### src/rtl/imem_arbiter_if.sv
// Requester-side handshake bundle for one port of the instruction-memory
// arbiter: request/address/size in, grant and registered response out.
interface imem_arbiter_if #(
   parameter int ADDR_W = 10,
   parameter int DATA_W = 64
);
   logic              req;
   logic [ADDR_W-1:0] addr;
   logic [1:0]        word;
   logic              gnt;
   logic              rvalid;
   logic [DATA_W-1:0] rdata;
   logic              err;

   // Requester drives the access, observes grant and response.
   modport master (
      output req, addr, word,
      input  gnt, rvalid, rdata, err
   );

   // Arbiter samples the access, returns grant and response.
   modport slave (
      input  req, addr, word,
      output gnt, rvalid, rdata, err
   );
endinterface

### src/rtl/imem_arbiter.sv
// Two-port round-robin arbiter in front of the combinational instruction
// memory read port. Port 0 is instruction fetch, port 1 is debug readback.
// Grant is combinational; the range-checked, size-masked response is
// registered and returned to the granted port one cycle later.
module imem_arbiter #(
   parameter int ADDR_W = 10,
   parameter int DATA_W = 64
) (
   input  logic              clk,
   input  logic              rst,
   imem_arbiter_if.slave     m0,
   imem_arbiter_if.slave     m1,
   output logic [ADDR_W-1:0] mem_addr,
   output logic [1:0]        mem_word,
   input  logic [DATA_W-1:0] mem_data
);

   typedef struct packed {
      logic              valid;
      logic              err;
      logic [DATA_W-1:0] data;
   } resp_t;

   // last_q = index of the most recently granted port; 1 at reset so that
   // port 0 wins the first tie.
   logic  last_q, last_d;
   resp_t rsp0_q, rsp0_d;
   resp_t rsp1_q, rsp1_d;

   logic              gnt0, gnt1;
   logic [ADDR_W-1:0] sel_addr;
   logic [1:0]        sel_word;
   logic [ADDR_W:0]   last_byte;
   logic [ADDR_W:0]   end_addr;
   logic              range_err;
   logic [DATA_W-1:0] size_mask;
   logic [DATA_W-1:0] resp_data;

   // Arbitration, memory drive, range check and next response values.
   always_comb begin
      // NOTE: every signal gets a default at the top of the block so no path
      // leaves it unassigned -- otherwise synthesis infers a latch.
      gnt0      = m0.req & (~m1.req | last_q);
      gnt1      = m1.req & (~m0.req | ~last_q);
      last_d    = last_q;
      sel_addr  = '0;
      sel_word  = '0;
      rsp0_d    = rsp0_q;
      rsp1_d    = rsp1_q;
      last_byte = '0;
      size_mask = '0;

      if (gnt0) begin
         sel_addr = m0.addr;
         sel_word = m0.word;
         last_d   = 1'b0;
      end else if (gnt1) begin
         sel_addr = m1.addr;
         sel_word = m1.word;
         last_d   = 1'b1;
      end

      case (sel_word)
         2'b00: begin last_byte = (ADDR_W+1)'(0); size_mask = DATA_W'(64'h0000_0000_0000_00FF); end
         2'b01: begin last_byte = (ADDR_W+1)'(1); size_mask = DATA_W'(64'h0000_0000_0000_FFFF); end
         2'b10: begin last_byte = (ADDR_W+1)'(3); size_mask = DATA_W'(64'h0000_0000_FFFF_FFFF); end
         default: begin last_byte = (ADDR_W+1)'(7); size_mask = '1; end
      endcase

      // One extra bit catches any access whose last byte runs past the top.
      end_addr  = {1'b0, sel_addr} + last_byte;
      range_err = end_addr[ADDR_W];
      resp_data = range_err ? '0 : (mem_data & size_mask);

      // Pulse rvalid only toward the granted port; the other holds its data.
      rsp0_d.valid = 1'b0;
      rsp1_d.valid = 1'b0;
      if (gnt0) rsp0_d = '{valid: 1'b1, err: range_err, data: resp_data};
      if (gnt1) rsp1_d = '{valid: 1'b1, err: range_err, data: resp_data};
   end

   // Round-robin pointer and per-port response registers.
   always_ff @(posedge clk or posedge rst) begin
      // NOTE: state flops use non-blocking assignment so every flop samples
      // the pre-edge value of its inputs regardless of statement order.
      if (rst) begin
         last_q <= 1'b1;
         rsp0_q <= '0;
         rsp1_q <= '0;
      end else begin
         last_q <= last_d;
         rsp0_q <= rsp0_d;
         rsp1_q <= rsp1_d;
      end
   end

   assign mem_addr  = sel_addr;
   assign mem_word  = sel_word;

   assign m0.gnt    = gnt0;
   assign m0.rvalid = rsp0_q.valid;
   assign m0.err    = rsp0_q.err;
   assign m0.rdata  = rsp0_q.data;

   assign m1.gnt    = gnt1;
   assign m1.rvalid = rsp1_q.valid;
   assign m1.err    = rsp1_q.err;
   assign m1.rdata  = rsp1_q.data;

endmodule

### src/flat_wrapper.sv
// flat-port wrapper written by rule: the top's interface ports become plain ports
module imem_arbiter_flat 
#(
   parameter int ADDR_W = 10,
   parameter int DATA_W = 64
)
  (clk, rst, mem_addr, mem_word, mem_data, m0_req, m0_addr, m0_word, m0_gnt, m0_rvalid, m0_rdata, m0_err, m1_req, m1_addr, m1_word, m1_gnt, m1_rvalid, m1_rdata, m1_err);
  imem_arbiter_if #(.ADDR_W(ADDR_W), .DATA_W(DATA_W)) m0_i ();
  imem_arbiter_if #(.ADDR_W(ADDR_W), .DATA_W(DATA_W)) m1_i ();
  input  logic clk;
  input  logic rst;
  output logic [ADDR_W-1:0] mem_addr;
  output logic [1:0] mem_word;
  input  logic [DATA_W-1:0] mem_data;
  input wire logic [$bits(m0_i.req)-1:0] m0_req;
  input wire logic [$bits(m0_i.addr)-1:0] m0_addr;
  input wire logic [$bits(m0_i.word)-1:0] m0_word;
  output wire logic [$bits(m0_i.gnt)-1:0] m0_gnt;
  output wire logic [$bits(m0_i.rvalid)-1:0] m0_rvalid;
  output wire logic [$bits(m0_i.rdata)-1:0] m0_rdata;
  output wire logic [$bits(m0_i.err)-1:0] m0_err;
  input wire logic [$bits(m1_i.req)-1:0] m1_req;
  input wire logic [$bits(m1_i.addr)-1:0] m1_addr;
  input wire logic [$bits(m1_i.word)-1:0] m1_word;
  output wire logic [$bits(m1_i.gnt)-1:0] m1_gnt;
  output wire logic [$bits(m1_i.rvalid)-1:0] m1_rvalid;
  output wire logic [$bits(m1_i.rdata)-1:0] m1_rdata;
  output wire logic [$bits(m1_i.err)-1:0] m1_err;
  assign m0_i.req = m0_req;
  assign m0_i.addr = m0_addr;
  assign m0_i.word = m0_word;
  assign m0_gnt = m0_i.gnt;
  assign m0_rvalid = m0_i.rvalid;
  assign m0_rdata = m0_i.rdata;
  assign m0_err = m0_i.err;
  assign m1_i.req = m1_req;
  assign m1_i.addr = m1_addr;
  assign m1_i.word = m1_word;
  assign m1_gnt = m1_i.gnt;
  assign m1_rvalid = m1_i.rvalid;
  assign m1_rdata = m1_i.rdata;
  assign m1_err = m1_i.err;
  imem_arbiter #(.ADDR_W(ADDR_W), .DATA_W(DATA_W)) u_core (.clk(clk), .rst(rst), .m0(m0_i), .m1(m1_i), .mem_addr(mem_addr), .mem_word(mem_word), .mem_data(mem_data));
endmodule
### config.mk
export PLATFORM = ihp-sg13g2
export DESIGN_NAME = imem_arbiter_flat
export DESIGN_NICKNAME = d
export VERILOG_FILES = /design/src/rtl/imem_arbiter_if.sv /design/src/rtl/imem_arbiter.sv /design/src/flat_wrapper.sv
export SDC_FILE = /design/constraint.sdc
export NUM_CORES = 1
export LEC_CHECK = 0
export ABC_CLOCK_PERIOD_IN_PS = 2800
export BUFFER_PORTS_ARGS = -buffer_cell sg13g2_buf_2
export CORE_MARGIN = 24
export CORE_UTILIZATION = 35
export DETAILED_ROUTE_END_ITERATION = 16
export GPL_ROUTABILITY_DRIVEN = 0
export PLACE_DENSITY_LB_ADDON = 0.12
export SLEW_MARGIN = 15
export SYNTH_ARGS = -nofsm -noshare
export SYNTH_HDL_FRONTEND = slang
export SYNTH_SLANG_ARGS = --single-unit
export TNS_END_PERCENT = 20
### constraint.sdc
create_clock -name clk -period 2.8 [get_ports clk]
set_clock_uncertainty 0.15 [all_clocks]
set_input_delay 0.28 -clock clk [delete_from_list [all_inputs] [get_ports clk]]
set_output_delay 0.28 -clock clk [all_outputs]
set_load 0.03 [all_outputs]
==> results of run 1 <==
cells by family (layout without fill, tap and decap cells):
| logic type | after synthesis | after routing |
|---|---|---|
| AO/OA/AOI/OAI | 143 | 143 |
| buffers and inverters | 78 | 481 |
| flip-flops | 133 | 133 |
| multiplexers | 2 | 2 |
| AND/OR/NAND/NOR | 293 | 293 |
registers in the layout, summed over array words and instances, names as in the netlist:
signal	flops
u_core.m1.err	1
u_core.m1.rvalid	1
u_core.m0.rdata	64
u_core.m1.rdata	64
u_core.last_q	1
u_core.m0.rvalid	1
u_core.m0.err	1
worst max-delay path by stage:
stage	to	slack (ns)	depth (start not counted)
finish	mem_word[1]	0.69	7
detailed placement	u_core.m0.rdata[58]	0.58	11
floorplan	u_core.last_q	1.0	1
CTS	mem_word[1]	0.67	7
global route	mem_word[1]	0.53	7
global placement	u_core.m1.rdata[39]	0.63	10
cells in the mapped netlist (2+ instances only):
| cell | number | area, sq um |
|---|---|---|
| sg13g2_a22oi_1 | 8 | 86.8 |
| sg13g2_and2_1 | 15 | 136 |
| sg13g2_and3_1 | 2 | 25.4 |
| sg13g2_buf_1 | 36 | 261 |
| sg13g2_buf_2 | 6 | 54.4 |
| sg13g2_buf_4 | 6 | 87.1 |
| sg13g2_buf_8 | 15 | 354 |
| sg13g2_dfrbpq_1 | 133 | 6520 |
| sg13g2_inv_1 | 14 | 76.2 |
| sg13g2_mux2_1 | 2 | 36.3 |
| sg13g2_nand2_1 | 146 | 1060 |
| sg13g2_nand2_2 | 2 | 21.8 |
| sg13g2_nand3_1 | 117 | 1060 |
| sg13g2_nand4_1 | 2 | 21.8 |
| sg13g2_nor2_1 | 2 | 14.5 |
| sg13g2_o21ai_1 | 133 | 1210 |
| sg13g2_or2_1 | 3 | 27.2 |
critical path, stage by stage (launching register included):
cell and delay, ns:
sg13g2_dfrbpq_1 0.21, sg13g2_nand2_2 0.09, sg13g2_buf_1 0.16, sg13g2_nand2_1 0.10, sg13g2_o21ai_1 0.23, sg13g2_buf_1 0.22
sg13g2_buf_1 0.17, sg13g2_buf_2 0.15
report_power, final:
part / switching (W) / internal (W) / total, W
registers: 0.0000676 / 0.00281 / 0.00288
logic: 0.000485 / 0.000277 / 0.000761
clock network: 0.000702 / 0.00170 / 0.00240
routing by layer:
layer	global-route usage (%)	wire length [um]	vias up
Metal1	-	-	3109
Metal4	0.239	885	2
Metal2	19.4	16200	2840
Metal3	14.2	15300	141
Metal5	0	9	-
metrics by stage:
stage	power, W	util, %	instances	hold WS, ns	setup WS (ns)
5_1_grt	0.00624	51.4	1052	0.0511	0.527
3_3_place_gp	0.00360	42.9	930	0.122	0.633
3_5_place_dp	0.00361	42.9	930	0.124	0.580
2_1_floorplan	0.00330	-	649	0.178	1.00
4_1_cts	0.00608	51.4	1052	0.0363	0.667
6_report	0.00604	51.4	1052	0.0626	0.690
what timing repair did:
action                                 CTS  global route
setup buffers                            0             0
resized for setup                        0             0
hold buffers                            68             0
endpoints found under the hold margin  130             0
cell type report:
class | count | area, sq um
multi-input combinational | 438 | 3780
clock buffer | 49 | 1500
clock inverter | 5 | 27.2
sequential | 133 | 6520
timing repair buffer | 413 | 4060
fill | 1790 | 15100
inverter | 14 | 78.0
==> flow_metrics.env, run 1 <==
export IMPL_vias=6092
export IMPL_diodes=0
export IMPL_drc_markers=0
export IMPL_detail_route_antenna_nets=0
export IMPL_clk_latency_ns=0.36
export IMPL_synth_compound_area_share_pct=11.8
export IMPL_max_slew_margin_rel_pct=85.3
export IMPL_netlist_area_sq_um=11200
export IMPL_drv_fanout=1
export IMPL_timing_final_crit_share_pct=75.3
export IMPL_finished_layout_cell_area_sq_um=16000
export IMPL_synth_yosys_warnings=1
export IMPL_pin_count_of_the_biggest_net_entering_global_routing=17
export IMPL_finalSetupViolations=0
export IMPL_grtUsageTotal_pct=8.33
export IMPL_placed_cell_area_sq_um=13300
export IMPL_grt_pass1_vias=6640
export IMPL_worst_setup_path_startpoint="u_core.last_q"
export IMPL_grt_pass1_wl_mm=48.4
export IMPL_final_hold_violation_count=0
export IMPL_layout_nets=1141
export IMPL_detail_route_wl_per_cell_um=30.8
export IMPL_cts_made_buffers=49
export IMPL_power_per_cell_area_nw_per_um2=379
export IMPL_number_of_sinks_driven_by_the_clock_tree=133
export IMPL_slew_viol_final=0
export IMPL_fmax_mhz=474
export IMPL_die_area_sq_um=51400
export IMPL_r2r_worst_path_cells=9
export IMPL_timing_hold_worst_endpoint="u_core.last_q"
export IMPL_main_combinational_cell_family_by_area_after_synthesis="simple AND/OR/NAND/NOR gates"
export IMPL_yosys_most_used_dff="sg13g2_dfrbpq_1"
export IMPL_critical_path_max_fanout=8
export IMPL_die_h_um=227
export IMPL_htree_levels=5
export IMPL_dr_pass1_iters=4
export IMPL_io_pins=238
export IMPL_grt_ovfl_total=0
export IMPL_syn_avg_cell_area_sq_um=17.2
export IMPL_min_delay_start="m0_req"
export IMPL_grt_antenna_before_repair=0
export IMPL_final_setup_tns_ns=0
export IMPL_share_of_post_route_cells_with_drive_strength_above_1_pct=28.0
export IMPL_synthMuxAreaShare_pct=0.325
export IMPL_most_common_library_cell_in_the_layout_ignoring_fill_and_taps="sg13g2_buf_2"
export IMPL_setup_repair_after_global_routing_missed_its_margin="false"
export IMPL_tap_cells=0
export IMPL_max_cap_violations=0
export IMPL_place_port_buffers=237
export IMPL_timing_hold_worst_class="in -> reg"
export IMPL_cts_root_buffer_cell="sg13g2_buf_8"
export IMPL_cp_start_kind="register"
export IMPL_start_util_pct=36.0
export IMPL_period_minus_slack_ns=2.11
export IMPL_vdd_ir_drop_max_uv=12700
export IMPL_worst_hold_path_num_cells=3
export IMPL_cp_data_arrival_time_ns=1.68
export IMPL_synth_seq_area_share_pct=58.3
export IMPL_failed_checks="max-fanout violations"
export IMPL_synth_simple_gate_area_share_pct=21.7
export IMPL_synth_fp_nets=741
export IMPL_cts_clk_slew_worst_paths_ns=0.02
export IMPL_dp_final_hpwl_mm=26.1
export IMPL_run_status="complete, but fails checks"
export IMPL_p_leak_nw=1060
export IMPL_postSynthRegisterBits=133
export IMPL_required_time_of_the_worst_setup_path_ns=2.37
export IMPL_worst_r2r_startpoint="u_core.last_q"
export IMPL_design_core_area_sq_um=31000
export IMPL_layout_area_overhead_vs_synth_pct=42.9
export IMPL_worst_r2r_dst="u_core.m0.err"
export IMPL_worst_setup_path_type="reg -> out"
export IMPL_clock_path_buffers=3
export IMPL_cp_end_kind="output port"
export IMPL_layout_cells_most_common_list="239 x sg13g2_buf_2, 146 x sg13g2_nand2_1, 133 x sg13g2_o21ai_1, 133 x sg13g2_dfrbpq_1, 117 x sg13g2_nand3_1"
export IMPL_die_width_um=227
export IMPL_viasPerCell=5.79
export IMPL_post_synth_xor_area_fraction_pct=0
export IMPL_tightestPinTransition_ns=0.368
export IMPL_ys_types=24
export IMPL_synthesis_instances=649
export IMPL_r2r_slack_ns=0.71
export IMPL_routed_wirelength_mm=32.4
export IMPL_core_rowCount=46
export IMPL_tritoncts="built"
export IMPL_detail_route_iter0_violations=397
Note: power is estimated with default switching activity, not from simulation.
==> run 2: changes to the inputs <==
ABC_CLOCK_PERIOD_IN_PS = 2200   (was 2800)
clock period = 2.2 ns   (was 2.8 ns; I/O delays follow)
==> run 2 against run 1 <==
Against the previous run: the flow still finishes with violations (max-fanout violations); hold slack lost 0.017 ns; critical path depth up 4; register-to-register slack got worse by 0.50 ns; clock power is 27% higher; largest cell class unchanged.
==> flow_metrics.env, run 2 (synthesis results as in run 1) <==
export IMPL_run_status="complete, but fails checks"
export IMPL_failed_checks="max-fanout violations"
export IMPL_wl_metal3_mm=15.6
export IMPL_layout_cells_most_common_list="245 x sg13g2_buf_2, 146 x sg13g2_nand2_1, 133 x sg13g2_o21ai_1, 133 x sg13g2_dfrbpq_1, 117 x sg13g2_nand3_1"
export IMPL_io_pins=238
export IMPL_timing_hold_worst_class="in -> reg"
export IMPL_crit_chain="dlygate4sd3_1 > buf_2 > buf_1 > buf_1 > nand3_1 > a221oi_1 > o21ai_1 > nor3_2 > buf_1 > buf_1 > o21ai_1"
export IMPL_die_h_um=227
export IMPL_most_common_library_cell_in_the_layout_ignoring_fill_and_taps="sg13g2_buf_2"
export IMPL_final_setup_tns_ns=0
export IMPL_core_rowCount=46
export IMPL_metal4WireLength_um=897
export IMPL_layout_area_seq_sq_um=6520
export IMPL_grtUsageTotal_pct=8.50
export IMPL_cp_data_arrival_time_ns=2.11
export IMPL_dr_pass1_iters=4
export IMPL_drc_markers=0
export IMPL_grt_pass1_wl_mm=49.4
export IMPL_layout_nets=1151
export IMPL_finalSetupViolations=0
export IMPL_vdd_ir_drop_max_uv=11400
export IMPL_detail_route_antenna_nets=0
export IMPL_design_core_area_sq_um=31000
export IMPL_required_time_of_the_worst_setup_path_ns=2.29
export IMPL_multi_input_comb_area_sq_um=3780
export IMPL_cp_start_kind="primary input"
export IMPL_cp_end_kind="register"
export IMPL_critPathMaxStageDelay_ns=0.36
export IMPL_vias=6176
export IMPL_worst_setup_path_type="in -> reg"
export IMPL_routed_wirelength_mm=33.2
export IMPL_detail_route_wl_per_cell_um=31.2
export IMPL_cts_clk_slew_worst_paths_ns=0.03
export IMPL_max_slew_margin_rel_pct=89.9
export IMPL_pin_count_of_the_biggest_net_entering_global_routing=17
export IMPL_cts_made_buffers=49
export IMPL_layout_area_overhead_vs_synth_pct=44.1
export IMPL_grt_antenna_before_repair=0
export IMPL_final_fill_count=1817
export IMPL_clk_latency_ns=0.37
export IMPL_cpMaxStageDelayCell="sg13g2_dlygate4sd3_1"
export IMPL_place_port_buffers=237
export IMPL_grt_pass1_vias=6732
export IMPL_wl_metal2_mm=16.7
export IMPL_power_per_cell_area_nw_per_um2=479
export IMPL_clock_path_buffers=3
export IMPL_detail_route_iter0_violations=296
export IMPL_tap_cells=0
export IMPL_final_hold_violation_count=0
export IMPL_viasPerCell=5.82
export IMPL_dp_final_hpwl_mm=26.2
export IMPL_tritoncts="built"
export IMPL_period_minus_slack_ns=2.01
export IMPL_dominant_cell_type_by_count_on_the_critical_path="sg13g2_buf_1"
export IMPL_p_leak_nw=1050
export IMPL_crit_buf_inv=6
export IMPL_start_util_pct=36.0
export IMPL_grt_ovfl_total=0
export IMPL_critical_path_max_fanout=8
export IMPL_cpLargestDelayFamily="buffers and inverters"
export IMPL_tightestPinTransition_ns=0.254
export IMPL_post_cts_repair_setup_buffers=0
export IMPL_cts_root_buffer_cell="sg13g2_buf_8"
export IMPL_slew_viol_final=0
export IMPL_max_cap_violations=0
export IMPL_die_area_sq_um=51400
export IMPL_share_of_post_route_cells_with_drive_strength_above_1_pct=28.5
export IMPL_total_power_w=0.00770
export IMPL_htree_levels=5
export IMPL_setup_repair_after_global_routing_missed_its_margin="false"
export IMPL_fmax_mhz=497
export IMPL_number_of_sinks_driven_by_the_clock_tree=133
export IMPL_die_width_um=227
export IMPL_timing_final_crit_share_pct=91.5
export IMPL_diodes=0
export IMPL_drv_fanout=1
==> run 2: cell type report <==
type                            instances  share of cell area [%]
Clock buffer                           49                    9.34
Clock inverter                          5                   0.169
Inverter                               14                   0.485
Multi-Input combinational cell        438                    23.5
Sequential cell                       133                    40.5
Timing Repair Buffer                  423                    26.1
==> run 2: routing by layer <==
layer	GRT usage [%]	part of all wire (%)	vias up
Metal1	-	-	3131
Metal2	19.9	50	2920
Metal3	14.4	47	125
Metal4	0.342	2.7	0
Metal5	0	0	-
==> run 2: worst register-to-register path, stage by stage (launching register included) <==
cell and delay, ns:
sg13g2_dfrbpq_1 0.21, sg13g2_nand2b_2 0.15, sg13g2_nand2_2 0.09, sg13g2_buf_1 0.18
sg13g2_inv_1 0.08, sg13g2_buf_1 0.21, sg13g2_buf_1 0.21, sg13g2_nand3_1 0.11
sg13g2_dlygate4sd3_1 0.40, sg13g2_o21ai_1 0.08
==> run 2: path summary, 6_finish.rpt <==
path | from | end | slack [ns] | depth (start not counted)
setup / recovery | m1_req | u_core.m1.rdata[22] | 0.19 | 11
min in group asynchronous | rst | u_core.m1.rdata[35] | 0.39 | 3
setup reg to reg | u_core.last_q | u_core.m1.rdata[27] | 0.21 | 9
hold reg to reg | u_core.m0.rdata[9] | u_core.m0.rdata[9] | 0.13 | 2
hold / removal | m1_word[0] | u_core.m1.rdata[33] | 0.05 | 4
max in group asynchronous | rst | u_core.m1.rdata[56] | 0.89 | 6
==> run 2: repair_timing <==
action / CTS / global route
hold endpoints to repair: 132 / 0
hold buffers: 70 / 0
gates resized for setup: 0 / 1
setup endpoints to repair: 0 / 1
==> run 2: report_power, final <==
| part | internal [W] | switching, W | total (W) |
|---|---|---|---|
| Sequential | 0.00358 | 0.0000879 | 0.00367 |
| Clock | 0.00216 | 0.000895 | 0.00305 |
| Combinational | 0.000356 | 0.000624 | 0.000980 |
==> run 2: through the flow <==
step	setup slack [ns]	util, %	area (sq um)	hold WS [ns]	std cells
2_1_floorplan	0.460	-	11200	0.175	649
4_1_cts	0.146	51.8	16100	0.0436	1062
5_1_grt	0.0166	51.8	16100	0.0492	1062
3_5_place_dp	0.194	43.2	13400	0.124	938
3_3_place_gp	0.241	43.2	13400	0.121	938
6_report	0.186	51.8	16100	0.0459	1062
==> run 3: changes to the inputs <==
ABC_CLOCK_PERIOD_IN_PS = 1900   (was 2200)
clock period = 1.9 ns   (was 2.2 ns; I/O delays follow)
==> run 3 against run 2 <==
Against the previous run: core utilization is 0.50 points higher; global-route usage is 0.096 points lower; wire length is 0.96% lower; the run still ends with max-fanout violations unresolved; non-clock buffer count is 6 higher; die area stayed put; final cell count is 0.56% higher; via count stayed put; register-to-register slack worse by 0.09 ns; combinational power is 18% higher; first-iteration DRC count is 13% lower.
==> flow_metrics.env, run 3 (synthesis results as in run 1) <==
export IMPL_tightestPinTransition_ns=0.249
export IMPL_tap_cells=0
export IMPL_drv_fanout=1
export IMPL_clk_latency_ns=0.37
export IMPL_grt_antenna_before_repair=0
export IMPL_fmax_mhz=556
export IMPL_run_status="complete, but fails checks"
export IMPL_timing_hold_worst_class="in -> async"
export IMPL_worst_setup_path_type="in -> reg"
export IMPL_dp_final_hpwl_mm=26.2
export IMPL_core_rowCount=46
export IMPL_cts_clk_slew_worst_paths_ns=0.03
export IMPL_required_time_of_the_worst_setup_path_ns=1.99
export IMPL_viasPerCell=5.78
export IMPL_total_power_w=0.00895
export IMPL_routed_wirelength_mm=32.9
export IMPL_most_common_library_cell_in_the_layout_ignoring_fill_and_taps="sg13g2_buf_2"
export IMPL_start_util_pct=36.0
export IMPL_fin_util_pct=52.3
export IMPL_cp_end_kind="register"
export IMPL_wl_metal2_mm=16.9
export IMPL_number_of_sinks_driven_by_the_clock_tree=133
export IMPL_wl_metal3_mm=15.4
export IMPL_finalSetupViolations=0
export IMPL_design_core_area_sq_um=31000
export IMPL_die_h_um=227
export IMPL_vias=6176
export IMPL_power_per_cell_area_nw_per_um2=551
export IMPL_pin_count_of_the_biggest_net_entering_global_routing=17
export IMPL_grt_pass1_vias=6711
export IMPL_cp_data_arrival_time_ns=1.89
export IMPL_timing_final_crit_share_pct=94.7
export IMPL_max_slew_margin_rel_pct=90.1
export IMPL_share_of_post_route_cells_with_drive_strength_above_1_pct=30.1
export IMPL_dr_pass1_iters=4
export IMPL_cts_root_buffer_cell="sg13g2_buf_8"
export IMPL_slew_viol_final=0
export IMPL_worst_r2r_startpoint="u_core.last_q"
export IMPL_vdd_ir_drop_max_uv=6650
export IMPL_grt_pass1_wl_mm=49.2
export IMPL_tritoncts="built"
export IMPL_p_leak_nw=1050
export IMPL_diodes=0
export IMPL_placed_cell_area_sq_um=13500
export IMPL_max_cap_violations=0
export IMPL_grt_ovfl_total=0
export IMPL_cp_start_kind="primary input"
export IMPL_metal4WireLength_um=522
export IMPL_setup_repair_after_global_routing_missed_its_margin="true"
export IMPL_worst_setup_path_startpoint="m0_req"
export IMPL_layout_nets=1157
export IMPL_htree_levels=5
export IMPL_place_port_buffers=237
export IMPL_layout_cells_most_common_list="257 x sg13g2_buf_2, 146 x sg13g2_nand2_1, 133 x sg13g2_o21ai_1, 133 x sg13g2_dfrbpq_1, 117 x sg13g2_nand3_1"
export IMPL_cts_made_buffers=49
export IMPL_period_minus_slack_ns=1.80
export IMPL_detail_route_iter0_violations=258
export IMPL_clock_path_buffers=3
export IMPL_die_area_sq_um=51400
export IMPL_critical_path_max_fanout=8
export IMPL_failed_checks="max-fanout violations"
export IMPL_io_pins=238
export IMPL_final_hold_violation_count=0
export IMPL_grtUsageTotal_pct=8.40
export IMPL_finished_layout_cell_area_sq_um=16300
export IMPL_detail_route_wl_per_cell_um=30.8
export IMPL_die_width_um=227
export IMPL_layout_area_overhead_vs_synth_pct=45.5
export IMPL_drc_markers=0
export IMPL_detail_route_antenna_nets=0
==> run 3: final timing paths <==
| kind | end | slack [ns] | depth (start not counted) |
|---|---|---|---|
| min | u_core.m1.rdata[10] | 0.08 | 3 |
| max | u_core.m0.rdata[52] | 0.10 | 13 |
| max in group asynchronous | u_core.m1.rdata[57] | 1.07 | 5 |
| max reg2reg | u_core.m0.rdata[52] | 0.12 | 11 |
| min in group clk | u_core.m0.rdata[34] | 0.08 | 5 |
| min reg2reg | u_core.m0.rdata[57] | 0.13 | 2 |
==> run 3: where the power goes <==
group,internal (W),total [W],switching (W)
registers,0.00415,0.00425,0.000102
logic,0.000430,0.00116,0.000726
clock network,0.00250,0.00354,0.00104
total,0.00708,0.00895,0.00187
==> run 3: worst max-delay path: stages <==
cell	delay (ns)
sg13g2_dlygate4sd3_1	0.36
sg13g2_buf_2	0.12
sg13g2_nand2b_2	0.08
sg13g2_buf_1	0.12
sg13g2_nand3_1	0.10
sg13g2_o21ai_1	0.10
sg13g2_buf_2	0.14
sg13g2_o21ai_1	0.08
sg13g2_nor3_2	0.12
sg13g2_buf_2	0.16
sg13g2_buf_8	0.11
sg13g2_buf_2	0.13
sg13g2_o21ai_1	0.09
==> run 3: cell type report <==
cell class,count,area (sq um)
inverter,14,78.0
sequential,133,6520
timing repair buffer,429,4340
multi-input combinational,438,3790
clock inverter,5,27.2
clock buffer,49,1500
fill,1783,14800
==> run 3: per-layer routing <==
layer / global-route usage (%) / part of all wire [%] / up-vias
Metal1: - / - / 3151
Metal2: 19.8 / 51 / 2928
Metal3: 14.3 / 47 / 95
Metal4: 0.0598 / 1.6 / 2
Metal5: 0 / 0.030 / -
==> run 3: repair_timing <==
| action | 4_1_cts | 5_1_grt |
|---|---|---|
| setup endpoints to repair | 1 | 93 |
| hold buffers | 69 | 0 |
| gates resized for setup | 1 | 11 |
| setup buffers | 3 | 1 |
| hold endpoints to repair | 129 | 0 |
==> run 3: metrics by stage <==
stage | hold WS, ns | setup WS [ns] | instances | TNS, ns
after floorplan | 0.145 | 0.190 | 649 | 0
final | 0.0776 | 0.101 | 1068 | 0
after detailed placement | 0.124 | 0.0404 | 941 | 0
after global routing | 0.0868 | -0.0269 | 1068 | -0.246
after CTS | 0.0764 | 0.0316 | 1067 | 0
after global placement | 0.122 | 0.105 | 941 | 0
